[config.mk]
export PLATFORM = asap7
export DESIGN_NAME = mem_wb_skid_register
export DESIGN_NICKNAME = d
export VERILOG_FILES = /design/src/rtl/mem_wb_skid_register_pkg.sv /design/src/rtl/pipe_payload_reg.sv /design/src/rtl/mem_wb_skid_register.sv
export SDC_FILE = /design/constraint.sdc
export NUM_CORES = 1
export LEC_CHECK = 0
export ABC_AREA = 0
export BUFFER_PORTS_ARGS = -buffer_cell BUFx2_ASAP7_75t_R
export CAP_MARGIN = 20
export CORE_ASPECT_RATIO = 1.75
export CORE_UTILIZATION = 62
export CORNER = BC
export DETAILED_ROUTE_END_ITERATION = 16
export PLACE_DENSITY = 0.95
export SYNTH_ARGS = -nofsm -noshare
export SYNTH_HDL_FRONTEND = slang
export SYNTH_SLANG_ARGS = --single-unit
[constraint.sdc]
# times in ps, capacitances in fF
create_clock -name Clk -period 371 [get_ports Clk]
set_input_delay 55.65 -clock Clk [delete_from_list [all_inputs] [get_ports Clk]]
set_output_delay 55.65 -clock Clk [all_outputs]
set_load 0.5 [all_outputs]
[src/rtl/mem_wb_skid_register_pkg.sv]
// rtl/mem_wb_skid_register_pkg.sv - shared pipeline state encoding and default widths
package mem_wb_skid_register_pkg;

  typedef enum logic [1:0] {
    EMPTY = 2'd0,
    ONE   = 2'd1,
    FULL  = 2'd2
  } pipeState_e;

  localparam int PIPE_DATA_W = 32;
  localparam int PIPE_REG_W  = 5;

endpackage

[src/rtl/pipe_payload_reg.sv]
// rtl/pipe_payload_reg.sv - width-parametrised enable register with async active-low clear
module pipe_payload_reg #(
  parameter int W = 8
) (
  input  logic         clk,
  input  logic         resetN,
  input  logic         en,
  input  logic [W-1:0] d,
  output logic [W-1:0] q
);

  always_ff @(posedge clk or negedge resetN) begin
    if (!resetN) begin
      q <= '0;
    end else if (en) begin
      q <= d;
    end
  end

endmodule

[src/rtl/mem_wb_skid_register.sv]
// rtl/mem_wb_skid_register.sv - two-entry elastic MEM/WB pipeline register (main + skid)
module mem_wb_skid_register
  import mem_wb_skid_register_pkg::*;
#(
  parameter int DATA_W = PIPE_DATA_W,
  parameter int REG_W  = PIPE_REG_W,
  parameter int SRC_W  = 2
) (
  input  logic              Clk,
  input  logic              Reset_n,
  input  logic              MEM_Valid,
  output logic              MEM_Ready,
  input  logic              MEM_Flush,
  input  logic [SRC_W-1:0]  MEM_DBDataSrc,
  input  logic              MEM_RegWre,
  input  logic [DATA_W-1:0] MEM_PCadd4,
  input  logic [DATA_W-1:0] MEM_DataFromMemory,
  input  logic [DATA_W-1:0] MEM_DataFromALU,
  input  logic [REG_W-1:0]  MEM_WriteReg,
  output logic              WB_Valid,
  input  logic              WB_Ready,
  output logic [SRC_W-1:0]  WB_DBDataSrc,
  output logic              WB_RegWre,
  output logic [DATA_W-1:0] WB_PCadd4,
  output logic [DATA_W-1:0] WB_DataFromMemory,
  output logic [DATA_W-1:0] WB_DataFromALU,
  output logic [REG_W-1:0]  WB_WriteReg,
  output logic [1:0]        Occupancy
);

  localparam int PW = SRC_W + 1 + 3 * DATA_W + REG_W;

  pipeState_e state, nextState;
  logic accept, transfer;
  logic mainEn, skidEn, mainFromSkid;
  logic storedRegWre;
  logic [PW-1:0] inPayload, mainD, mainQ, skidQ;

  assign inPayload = {MEM_DBDataSrc, MEM_RegWre, MEM_PCadd4,
                      MEM_DataFromMemory, MEM_DataFromALU, MEM_WriteReg};

  // Ready depends only on state (and reset), never on WB_Ready.
  assign MEM_Ready = Reset_n & (state != FULL);
  assign WB_Valid  = (state != EMPTY);
  assign accept    = MEM_Valid & MEM_Ready & ~MEM_Flush;
  assign transfer  = WB_Valid & WB_Ready;

  always_ff @(posedge Clk or negedge Reset_n) begin
    if (!Reset_n) begin
      state <= EMPTY;
    end else begin
      state <= nextState;
    end
  end

  always_comb begin
    nextState    = state;
    mainEn       = 1'b0;
    skidEn       = 1'b0;
    mainFromSkid = 1'b0;
    if (MEM_Flush) begin
      nextState = EMPTY;
    end else begin
      case (state)
        EMPTY: begin
          if (accept) begin
            nextState = ONE;
            mainEn    = 1'b1;
          end
        end
        ONE: begin
          if (accept && transfer) begin
            mainEn = 1'b1;
          end else if (accept) begin
            nextState = FULL;
            skidEn    = 1'b1;
          end else if (transfer) begin
            nextState = EMPTY;
          end
        end
        FULL: begin
          if (transfer) begin
            nextState    = ONE;
            mainEn       = 1'b1;
            mainFromSkid = 1'b1;
          end
        end
        default: nextState = EMPTY;
      endcase
    end
  end

  assign mainD = mainFromSkid ? skidQ : inPayload;

  pipe_payload_reg #(.W(PW)) mainReg (
    .clk    (Clk),
    .resetN (Reset_n),
    .en     (mainEn),
    .d      (mainD),
    .q      (mainQ)
  );

  pipe_payload_reg #(.W(PW)) skidReg (
    .clk    (Clk),
    .resetN (Reset_n),
    .en     (skidEn),
    .d      (inPayload),
    .q      (skidQ)
  );

  // Data fields hold their last value when empty; only the write enable is qualified.
  assign {WB_DBDataSrc, storedRegWre, WB_PCadd4,
          WB_DataFromMemory, WB_DataFromALU, WB_WriteReg} = mainQ;
  assign WB_RegWre = storedRegWre & WB_Valid;
  assign Occupancy = state;

endmodule

**Word level (Yosys, flattened, before mapping)**

Index checks and enable logic that the tools add are counted.

- Register bits after elaboration: 210
- Input port bits: 109
- Output and inout port bits: 108

- Equality and inequality tests: 7
- Multiplexer cells: 18
- Bitwise operators: 6
- Reductions and logical operators: 4

Operators by type and width:

| kind | count |
|---|---|
| 104-bit two-way mux | 1 |
| 2-bit two-way mux | 6 |
| 1-bit two-way mux | 9 |
| 3-bit != test (second input constant) | 3 |
| 2-bit case mux with 3 select lines | 1 |
| 1-bit AND | 5 |
| 4-bit != test (second input constant) | 1 |
| 4-bit AND reduction | 1 |
| 1-bit case mux with 3 select lines | 1 |
| 2-bit by 1-bit equality test with 1-bit output (second input constant) | 1 |
| 2-bit equality test (second input constant) | 1 |
| 2-bit logical NOT | 1 |
| 2-bit != test (second input constant) | 1 |
| 2-bit nonzero test | 1 |
| 1-bit logical AND | 1 |
| 1-bit inverter | 1 |

**Longest topological paths before layout**

Gate-level depths: netlist of the first run.

- Depth after elaboration: 8
- Mapped depth: 8

**Cells and area by module**

Synthesis of the first run repeated with hierarchy kept, for this count alone.

- Cell total of the unflattened synthesis: 1171
- Area total of the unflattened synthesis: 159.316 µm²

By module, submodules not included:

| module | times used | cells each | area each (µm²) |
|---|---|---|---|
| pipe_payload_reg | 2 | 440 | 65.041 |
| mem_wb_skid_register | 1 | 291 | 29.233 |

**Worst setup path before layout of the first run**

Ideal clock, no wire load.

- Path type: reg2reg
- Start: register state[0], in the netlist Occupancy[0]
- End: register mainReg.q[16]
- Library setup time: 14.6 ps
- Data arrival time: 171.3 ps
- Required time: 356.4 ps
- Setup slack: 185.1 ps
- Cell stages (with the launch flop): 8
- Cells stage by stage: DFFASRHQNx1 BUFx3 OR2x2 AND5x2 BUFx6f BUFx4f OR3x1 OA21x2

- Word-level cells in the longest chain between the ends: 8

Ends and longest elaborated chain:

| what | line | RTL |
|---|---|---|
| from (decl) | mem_wb_skid_register.sv:33 | `pipeState_e state, nextState;` |
| from (signal assigned) | mem_wb_skid_register.sv:52 | `state <= nextState;` |
| 2-bit != test | mem_wb_skid_register.sv:43 | `assign MEM_Ready = Reset_n & (state != FULL);` |
| 1-bit AND | mem_wb_skid_register.sv:43 |  |
| 1-bit AND (2 in a row) | mem_wb_skid_register.sv:45 | `assign accept = MEM_Valid & MEM_Ready & ~MEM_Flush;` |
| 1-bit logical AND | mem_wb_skid_register.sv:72 | `if (accept && transfer) begin` |
| 1-bit two-way mux | mem_wb_skid_register.sv:72 |  |
| 1-bit case mux with 3 select lines | mem_wb_skid_register.sv:64 | `case (state)` |
| 1-bit two-way mux | mem_wb_skid_register.sv:61 | `if (MEM_Flush) begin` |
| to (signal assigned) | pipe_payload_reg.sv:14 | `q <= '0;` |
| to (signal assigned) | pipe_payload_reg.sv:16 | `q <= d;` |
| to (decl) | pipe_payload_reg.sv:9 | `output logic [W-1:0] q` |

Several ways; a longest one is shown, not always the timed one.
A chain may end at the register's enable or synchronous reset.

**Worst setup path after layout of the first run**

- Start: register state[0], in the netlist Occupancy[0]
- End: register mainReg.q[87]

Same word-level chain as after synthesis.

==> results of run 1 <==
## logic make-up after synthesis
kind of cell | after synthesis | synth area share
AO/OA/AOI/OAI | 317 | 0.180
buffers and inverters | 406 | 0.151
flip-flops | 210 | 0.489
other | 1 | 0.000269
AND/OR/NAND/NOR | 329 | 0.180
## metal layers
metal	share of wire	routed length [um]	GRT usage
M3	0.53	1730	0.259
M6	0	0	0
M2	0.30	972	0.257
M4	0.13	433	0.0246
M7	0	0	0
M5	0.038	125	0.0303
## registers in the layout (all words and copies together) (netlist names)
signal / flops
skidReg.q: 104
Occupancy: 2
mainReg.q: 104
## metrics by stage
step	hold slack, ps	area [um2]	instances	power [uW]	worst slack [ps]
after global placement	52.6	180	1675	1930	99.4
after floorplan	38.7	172	1472	1830	185
final	7.70	184	1690	2500	79.2
after global routing	6.76	184	1690	2570	80.7
after CTS	7.10	184	1690	2500	107
after detailed placement	52.7	180	1675	1950	97.1
## path summary, 6_finish.rpt
| kind | startpoint | slack [ps] | to | depth (start not counted) |
|---|---|---|---|---|
| max | Occupancy[0]$_DFFE_PN0P_ | 79 | mainReg.q[87]$_DFFE_PN0P_ | 5 |
| min | MEM_DataFromALU[9] | 8 | skidReg.q[14]$_DFFE_PN0P_ | 2 |
| max reg2reg | Occupancy[0]$_DFFE_PN0P_ | 79 | mainReg.q[87]$_DFFE_PN0P_ | 5 |
| min reg2reg | skidReg.q[18]$_DFFE_PN0P_ | 53 | skidReg.q[18]$_DFFE_PN0P_ | 2 |
| max in group asynchronous | Reset_n | 263 | skidReg.q[63]$_DFFE_PN0P_ | 2 |
| min in group asynchronous | Reset_n | 9 | skidReg.q[81]$_DFFE_PN0P_ | 1 |
## power groups by stage
stage,Clock [uW],Sequential [uW],Combinational (uW)
5_1_grt,584,1200,778
2_1_floorplan,0,1200,633
6_report,564,1190,739
3_3_place_gp,0,1210,720
4_1_cts,566,1200,738
3_5_place_dp,0,1210,733
## layout make-up
type,count,area (um2),share of cell area
flip-flops and latches,210,79.6,0.434
multi-input cells,646,58.8,0.320
repair buffers,239,18.3,0.0994
inverters,212,9.27,0.0505
tie cells,210,9.19,0.0500
well taps,158,4.61,0.0251
clock buffers,14,3.79,0.0206
clock inverters,1,0.0875,0.000476
## cells in the final DEF (no fill, tap or decap), types with 15 or more instances in the layout
| cell | netlist | layout |
|---|---|---|
| TIEHIx1 | 1 | 210 |
| AO21x1 | 211 | 211 |
| BUFx3 | 11 | 15 |
| NOR2x1 | 105 | 105 |
| BUFx2 | 164 | 215 |
| AND3x1 | 107 | 107 |
| INVx1 | 212 | 212 |
| OA21x2 | 105 | 105 |
| DFFASRHQNx1 | 210 | 210 |
| OR3x1 | 104 | 104 |
==> results.cfg, run 1 <==
[cells_and_area]
insertedDiodeCount = 0
fin_util = 0.705
nFillCells = 1225
drive_gt1_frac = 0.241
area_growth_pct = 12.8
fin_nets = 1639

[die]
dieArea_um2 = 334
placementRows = 79
start_util = 0.625
fp.dieW_um = 14.2
io_pins = 217
core_um2 = 260
fp.dieH_um = 23.4

[worst_setup_path]
required_ps = 416
crit_path_cell_trace = AND2x4, AND2x4, NOR2x2, BUFx6f, OA21x2
crit_top_cell = AND2x4
critical_path.top_delay_family = simple AND/OR/NAND/NOR gates
path_buf_inv = 1
cp_slowest_cell = DFFASRHQNx1
critPathMaxStageDelay_ps = 61
critPathKind = flip-flop to flip-flop
cp-end-kind = flip-flop
cp-start-kind = flip-flop
critPathMaxFanout = 76
arrival_ps = 337

[run_status]
status = finished, final reports clean

[flow_run]
timing.max_cap.violations = 0

[drt]
drt_first_iter_violations = 286
ant_nets = 0
dr.pass1.iters = 4
drc = 0
vias = 11500
routed_wl_mm = 3.26
wl_per_cell_um = 1.93
vias_per_cell = 6.78

[synth]
async_reset_ff_frac = 1.00
synthTopCellsByArea = DFFASRHQNx1, AO21x1, BUFx2
yosysSeqAreaShare = 0.489
synth_area_per_cell_um2 = 0.129
synth_commonest_cells = INVx1, AO21x1, DFFASRHQNx1
syn_area_um2 = 163
ys_ff_latch = 210
syn_inst = 1263
yosysTopAreaCell = DFFASRHQNx1
yosys_warnings = 1
ys.flop_type = DFFASRHQNx1
synth.most_common_cell = INVx1
synth_top_area_frac = 0.489
synth_cell_types = 21

[clock_network]
root_buffer = BUFx8
clk_latency_ps = 60
cts_resized = 0
clkTransAtPathRegs_ps = 18
holdBufCountCts = 0
numClockSinks = 210
cts_setup_buffers = 0
h-tree-depth = 1
cts_buffer_depth = 3
numCtsBuffers = 11
cts_tree = done

[pwr]
pwr_density_cell_nw_per_um2 = 13600
switching_power_uw = 715
clkPwrFrac = 0.226
combPwrFrac = 0.296
sw_frac_of_total = 0.286
p_int_uw = 1780
vdd_drop_max_mv = 4.69
pwr-share-seq = 0.478
leakagePower_uw = 0.0886

[sta]
maxSlewHeadroom = 0.532
fin_skew_ps = 5.91
fin_setup_tns_ps = 0
finalHoldViolations = 0
fin_crit_sh = 0.786
grt_setup_unrepaired = no
finalCriticalPeriod_ps = 292
setup_viol = 0
slew_violations = 0
worst_slew_pin_slew_ps = 150
clock.fmax_mhz = 3430

[global_route]
grt_pass1_wl_mm = 5.20
grt_usage = 0.117
overflow = 0
grt_start_max_net_pins = 77
grt_pass1_vias = 10800

[placement]
hpwl_mm = 2.27
place.gp.congestion = 0.573
port_buffers = 216

[worst_hold_path]
hold_path.class = input port to flip-flop
Note: power is estimated with default switching activity, not from simulation.
==> run 2: changes to the inputs <==
Settings changed: CORE_UTILIZATION 62 to 57, PLACE_DENSITY 0.95 to 0.91.
Clock period 371 ps to 300 ps, I/O delays scaled along.
==> run 2 against run 1 <==
Worst hold slack worse by 4.4 ps; largest cell class unchanged; largest power group unchanged; sequential cell count unchanged; register-to-register slack lost 43 ps; power is 24% higher; first-iteration DRC count is 13% higher; fmax up 11%; core utilization decreased by 2.6 points.
==> results.cfg, run 2 (same netlist as run 1, synthesis figures left out) <==
[pwr]
pwr_density_cell_nw_per_um2 = 16200
vdd_drop_max_mv = 7.34
leakagePower_uw = 0.0939

[clock_network]
h-tree-depth = 1
numCtsBuffers = 11
clk_latency_ps = 59
root_buffer = BUFx8
cts_buffer_depth = 3
cts_tree = done
numClockSinks = 210
clkTransAtPathRegs_ps = 15

[drt]
drc = 0
drt_first_iter_violations = 324
routed_wl_mm = 3.50
wl_m3_mm = 1.88
vias = 12100
m2Wirelength_mm = 1.03
dr.pass1.iters = 4
dr_wl_m4_um = 457
vias_per_cell = 6.71
wl_per_cell_um = 1.94
ant_nets = 0

[placement]
place_area_um2 = 180
hpwl_mm = 2.27
port_buffers = 216
place.gp.congestion = 0.557

[sta]
setup_viol = 0
maxSlewHeadroom = 0.482
worst_hold_slack_ps = 3.27
clock.fmax_mhz = 3790
fin_crit_sh = 0.880
slew_violations = 0
worst_slew_pin_slew_ps = 166
grt_setup_unrepaired = no
finalCriticalPeriod_ps = 264
finalHoldViolations = 0
fin_skew_ps = 5.80
fin_setup_tns_ps = 0

[worst_setup_path]
critPathKind = flip-flop to flip-flop
critPathMaxFanout = 104
critPathMaxStageDelay_ps = 61
crit_path_cell_trace = OR2x2, AND5x2, BUFx6f, OR3x1, OA21x2
required_ps = 344
path_buf_inv = 1
arrival_ps = 308
cp-start-kind = flip-flop
cp-end-kind = flip-flop
cp_slowest_cell = DFFASRHQNx1
critical_path.top_delay_family = simple AND/OR/NAND/NOR gates

[cells_and_area]
insertedDiodeCount = 0
fin_nets = 1744
final_cell_mix = BUFx2, INVx1, AO21x1, DFFASRHQNx1, TIEHIx1
area_growth_pct = 17.8
fin_area_um2 = 192
layout_commonest_cell = BUFx2
drive_gt1_frac = 0.290

[die]
dieArea_um2 = 360
placementRows = 82
fp.dieW_um = 14.8
core_um2 = 282
fp.dieH_um = 24.4
start_util = 0.577
io_pins = 217

[global_route]
grt_pass1_wl_mm = 5.47
grt_pass1_vias = 11300
overflow = 0
grt_usage = 0.115
grt_start_max_net_pins = 105

[flow_run]
timing.max_cap.violations = 0

[run_status]
status = finished, final reports clean

[worst_hold_path]
hold_path.class = input port to asynchronous set/reset pin
run 2: changes by cell type in the layout (fill, tap and decap cells not counted), sizes merged:
cell  delta
BUF    +105
INV      +1
run 2: final timing paths:
| kind | from | slack, ps | cells past startpoint | endpoint |
|---|---|---|---|---|
| hold / removal | Reset_n | 3 | 2 | Occupancy[0]$_DFFE_PN0P_ |
| min in group Clk | MEM_PCadd4[9] | 4 | 2 | skidReg.q[78]$_DFFE_PN0P_ |
| hold reg to reg | skidReg.q[60]$_DFFE_PN0P_ | 53 | 2 | skidReg.q[60]$_DFFE_PN0P_ |
| setup reg to reg | Occupancy[0]$_DFFE_PN0P_ | 36 | 5 | mainReg.q[88]$_DFFE_PN0P_ |
| max in group asynchronous | Reset_n | 169 | 4 | skidReg.q[48]$_DFFE_PN0P_ |
| setup / recovery | Occupancy[0]$_DFFE_PN0P_ | 36 | 5 | mainReg.q[88]$_DFFE_PN0P_ |
run 2: power by group:
group	switching [uW]	internal, uW
clock network	341	335
logic	414	536
registers	146	1330
total	901	2200
run 2: per-layer routing:
metal  share of wire  track usage  up-vias
M7                 0            0        -
M2              0.29        0.241     6492
M4              0.13       0.0258      127
M5             0.038       0.0292        0
M6                 0            0        0
M3              0.54        0.264     1018
M1                 -            -     4454
run 2: final cells by class:
type,instances,area (um2)
fillers,1285,90.4
flip-flops and latches,210,79.6
multi-input cells,646,58.8
repair buffers,344,26.4
inverters,212,9.27
tie cells,210,9.19
well taps,164,4.78
clock buffers,14,3.57
clock inverters,2,0.146
run 2: worst reg2reg max path, stage by stage, from the launching register on:
cell,delay [ps]
DFFASRHQNx1,61
OR2x2,25
AND5x2,33
BUFx6f,42
OR3x1,70
OA21x2,17
run 2: per-stage QoR:
stage | setup slack, ps | total power, uW | utilization | cells
floorplan | 114 | 2270 | - | 1472
global placement | 61.2 | 2390 | 0.640 | 1682
detailed placement | 57.9 | 2410 | 0.640 | 1682
CTS | 54.0 | 3100 | 0.676 | 1787
global route | 36.4 | 3190 | 0.680 | 1802
finish | 36.0 | 3100 | 0.680 | 1802
run 2: timing repair:
| action | in CTS | in global routing |
|---|---|---|
| resized for setup | 0 | 0 |
| hold buffers | 89 | 15 |
| endpoints found under the hold margin | 102 | 15 |
| setup buffers | 0 | 0 |
==> run 3: changes to the inputs <==
Settings changed: SYNTH_HIERARCHICAL from default to 1, SYNTH_MINIMUM_KEEP_SIZE from default to 0.
==> run 3 against run 2 <==
Sequential cell count stayed put; clock-buffer cell count is 1 higher; first-iteration DRC count is 2.8% lower; combinational power is 14% lower; wire length is 1.3% higher; critical path depth is 2 lower; synthesized area is 2.1% lower; global-route usage is 0.46 points higher; critical endpoint is now Occupancy[1]; worst hold slack worse by 0.55 ps; highest routed layer unchanged.
==> results.cfg, run 3 <==
[cells_and_area]
multi_input_area_um2 = 60.0
nFillCells = 1346
fin_nets = 1739
final_cell_mix = BUFx2, AO21x1, DFFASRHQNx1, TIEHIx1
layout_commonest_cell = BUFx2
area_growth_pct = 21.7
drive_gt1_frac = 0.258
insertedDiodeCount = 0
seq_area_um2 = 79.6

[run_status]
status = finished, final reports clean

[worst_setup_path]
arrival_ps = 221
critPathKind = flip-flop to output port
cp-start-kind = flip-flop
critPathMaxFanout = 107
cp-end-kind = output port
required_ps = 255

[synth]
syn_area_um2 = 159
ys_ff_latch = 210
synthTopCellsByArea = DFFASRHQNx1, AO21x1, NOR2x1
synth_top_area_frac = 0.500
yosys_warnings = 34
yosysSeqAreaShare = 0.500
async_reset_ff_frac = 1.00
syn_inst = 1171
synth_commonest_cells = AO21x1, DFFASRHQNx1, INVx1
synth.most_common_cell = AO21x1
ys.flop_type = DFFASRHQNx1
synth_cell_types = 21
synth_area_per_cell_um2 = 0.136
yosysTopAreaCell = DFFASRHQNx1

[pwr]
vdd_drop_max_mv = 6.61
power.total_uw = 2960
leakagePower_uw = 0.0875
pwr_density_cell_nw_per_um2 = 15300

[drt]
drc = 0
wl_m3_mm = 1.83
dr.pass1.iters = 4
wl_per_cell_um = 1.98
routed_wl_mm = 3.55
m2Wirelength_mm = 1.13
drt_first_iter_violations = 315
vias_per_cell = 6.81
ant_nets = 0
dr_wl_m4_um = 418
vias = 12200

[placement]
place.gp.congestion = 0.553
hpwl_mm = 2.28
port_buffers = 216

[clock_network]
cts_tree = done
clkTransAtPathRegs_ps = 16
h-tree-depth = 1
root_buffer = BUFx8
clk_latency_ps = 58
cts_buffer_depth = 3
numClockSinks = 210
cts_setup_buffers = 0
numCtsBuffers = 11

[sta]
maxSlewHeadroom = 0.390
setup_viol = 0
fin_skew_ps = 5.25
fin_setup_tns_ps = 0
grt_setup_unrepaired = no
clock.fmax_mhz = 3760
slew_violations = 0
finalCriticalPeriod_ps = 266
worst_slew_pin_slew_ps = 195
finalHoldViolations = 0
fin_crit_sh = 0.888

[die]
placementRows = 81
start_util = 0.579
dieArea_um2 = 353
fp.dieH_um = 24.1
io_pins = 217
fp.dieW_um = 14.6
core_um2 = 275

[flow_run]
timing.max_cap.violations = 0

[worst_hold_path]
hold_path.class = input port to flip-flop

[global_route]
grt_pass1_wl_mm = 5.67
grt_start_max_net_pins = 108
grt_pass1_vias = 11600
overflow = 0
grt_usage = 0.120
-- run 3: changes by cell type after synthesis, sizes merged, moves of 101 or more --
| cell | before | now |
|---|---|---|
| AO21 | 211 | 313 |
| AND5 | 2 | 104 |
| AND3 | 107 | 2 |
| OA21 | 105 | 3 |
| OR3 | 104 | 0 |
| NOR2 | 107 | 208 |
-- run 3: timing repair --
| item | CTS | global route |
|---|---|---|
| resized for setup | 0 | 0 |
| hold endpoints to repair | 95 | 8 |
| hold buffers | 96 | 8 |
-- run 3: power breakdown --
part / internal, uW / switching [uW] / leakage [uW]
clock: 361 / 350 / 0.00387
sequential: 1250 / 186 / 0.0251
combinational: 458 / 358 / 0.0586
total: 2070 / 895 / 0.0875
-- run 3: metrics by stage --
stage	hold WS, ps	setup WS, ps	cells	cell area [um2]	util
global placement	49.7	72.4	1675	182	0.662
floorplan	28.1	74.3	1378	168	-
detailed placement	50.3	69.2	1675	182	0.662
global route	1.01	25.3	1796	194	0.704
CTS	0.0617	38.9	1788	193	0.702
finish	2.73	33.7	1796	194	0.704
-- run 3: metal layers --
layer | vias to the layer above | global-route usage | part of all wire
M7 | - | 0 | 0
M1 | 4544 | - | -
M2 | 6509 | 0.264 | 0.32
M6 | 0 | 0 | 0
M3 | 1053 | 0.258 | 0.51
M5 | 0 | 0.0403 | 0.049
M4 | 133 | 0.0265 | 0.12
-- run 3: final cells by class --
class,count,area share
flip-flops and latches,210,0.411
multi-input cells,642,0.310
repair buffers,343,0.139
inverters,212,0.0481
tie cells,210,0.0474
well taps,162,0.0244
clock buffers,15,0.0199
clock inverters,2,0.000827
-- run 3: final timing paths --
path / startpoint / end / slack (ps) / cells past startpoint
setup / recovery: Occupancy[1]$_DFFE_PN0P_ / Occupancy[1] / 34 / 3
hold / removal: MEM_PCadd4[21] / skidReg/q[90]$_DFFE_PN0P_ / 3 / 2
setup reg to reg: Occupancy[0]$_DFFE_PN0P_ / mainReg/q[50]$_DFFE_PN0P_ / 42 / 6
hold reg to reg: skidReg/q[65]$_DFFE_PN0P_ / skidReg/q[65]$_DFFE_PN0P_ / 53 / 2
max in group asynchronous: Reset_n / mainReg/q[31]$_DFFE_PN0P_ / 165 / 4
min in group asynchronous: Reset_n / Occupancy[1]$_DFFE_PN0P_ / 12 / 3
-- run 3: logic make-up after synthesis --
| logic type | share of synthesized area |
|---|---|
| buffers and inverters | 0.123 |
| other | 0.000824 |
| AO/OA/AOI/OAI | 0.179 |
| flip-flops | 0.500 |
| AND/OR/NAND/NOR | 0.197 |
-- run 3: critical path, cell delays in order, from the launching register on --
cell and delay, ps:
DFFASRHQNx1 62, INVx2 14, BUFx6f 36, BUFx2 28
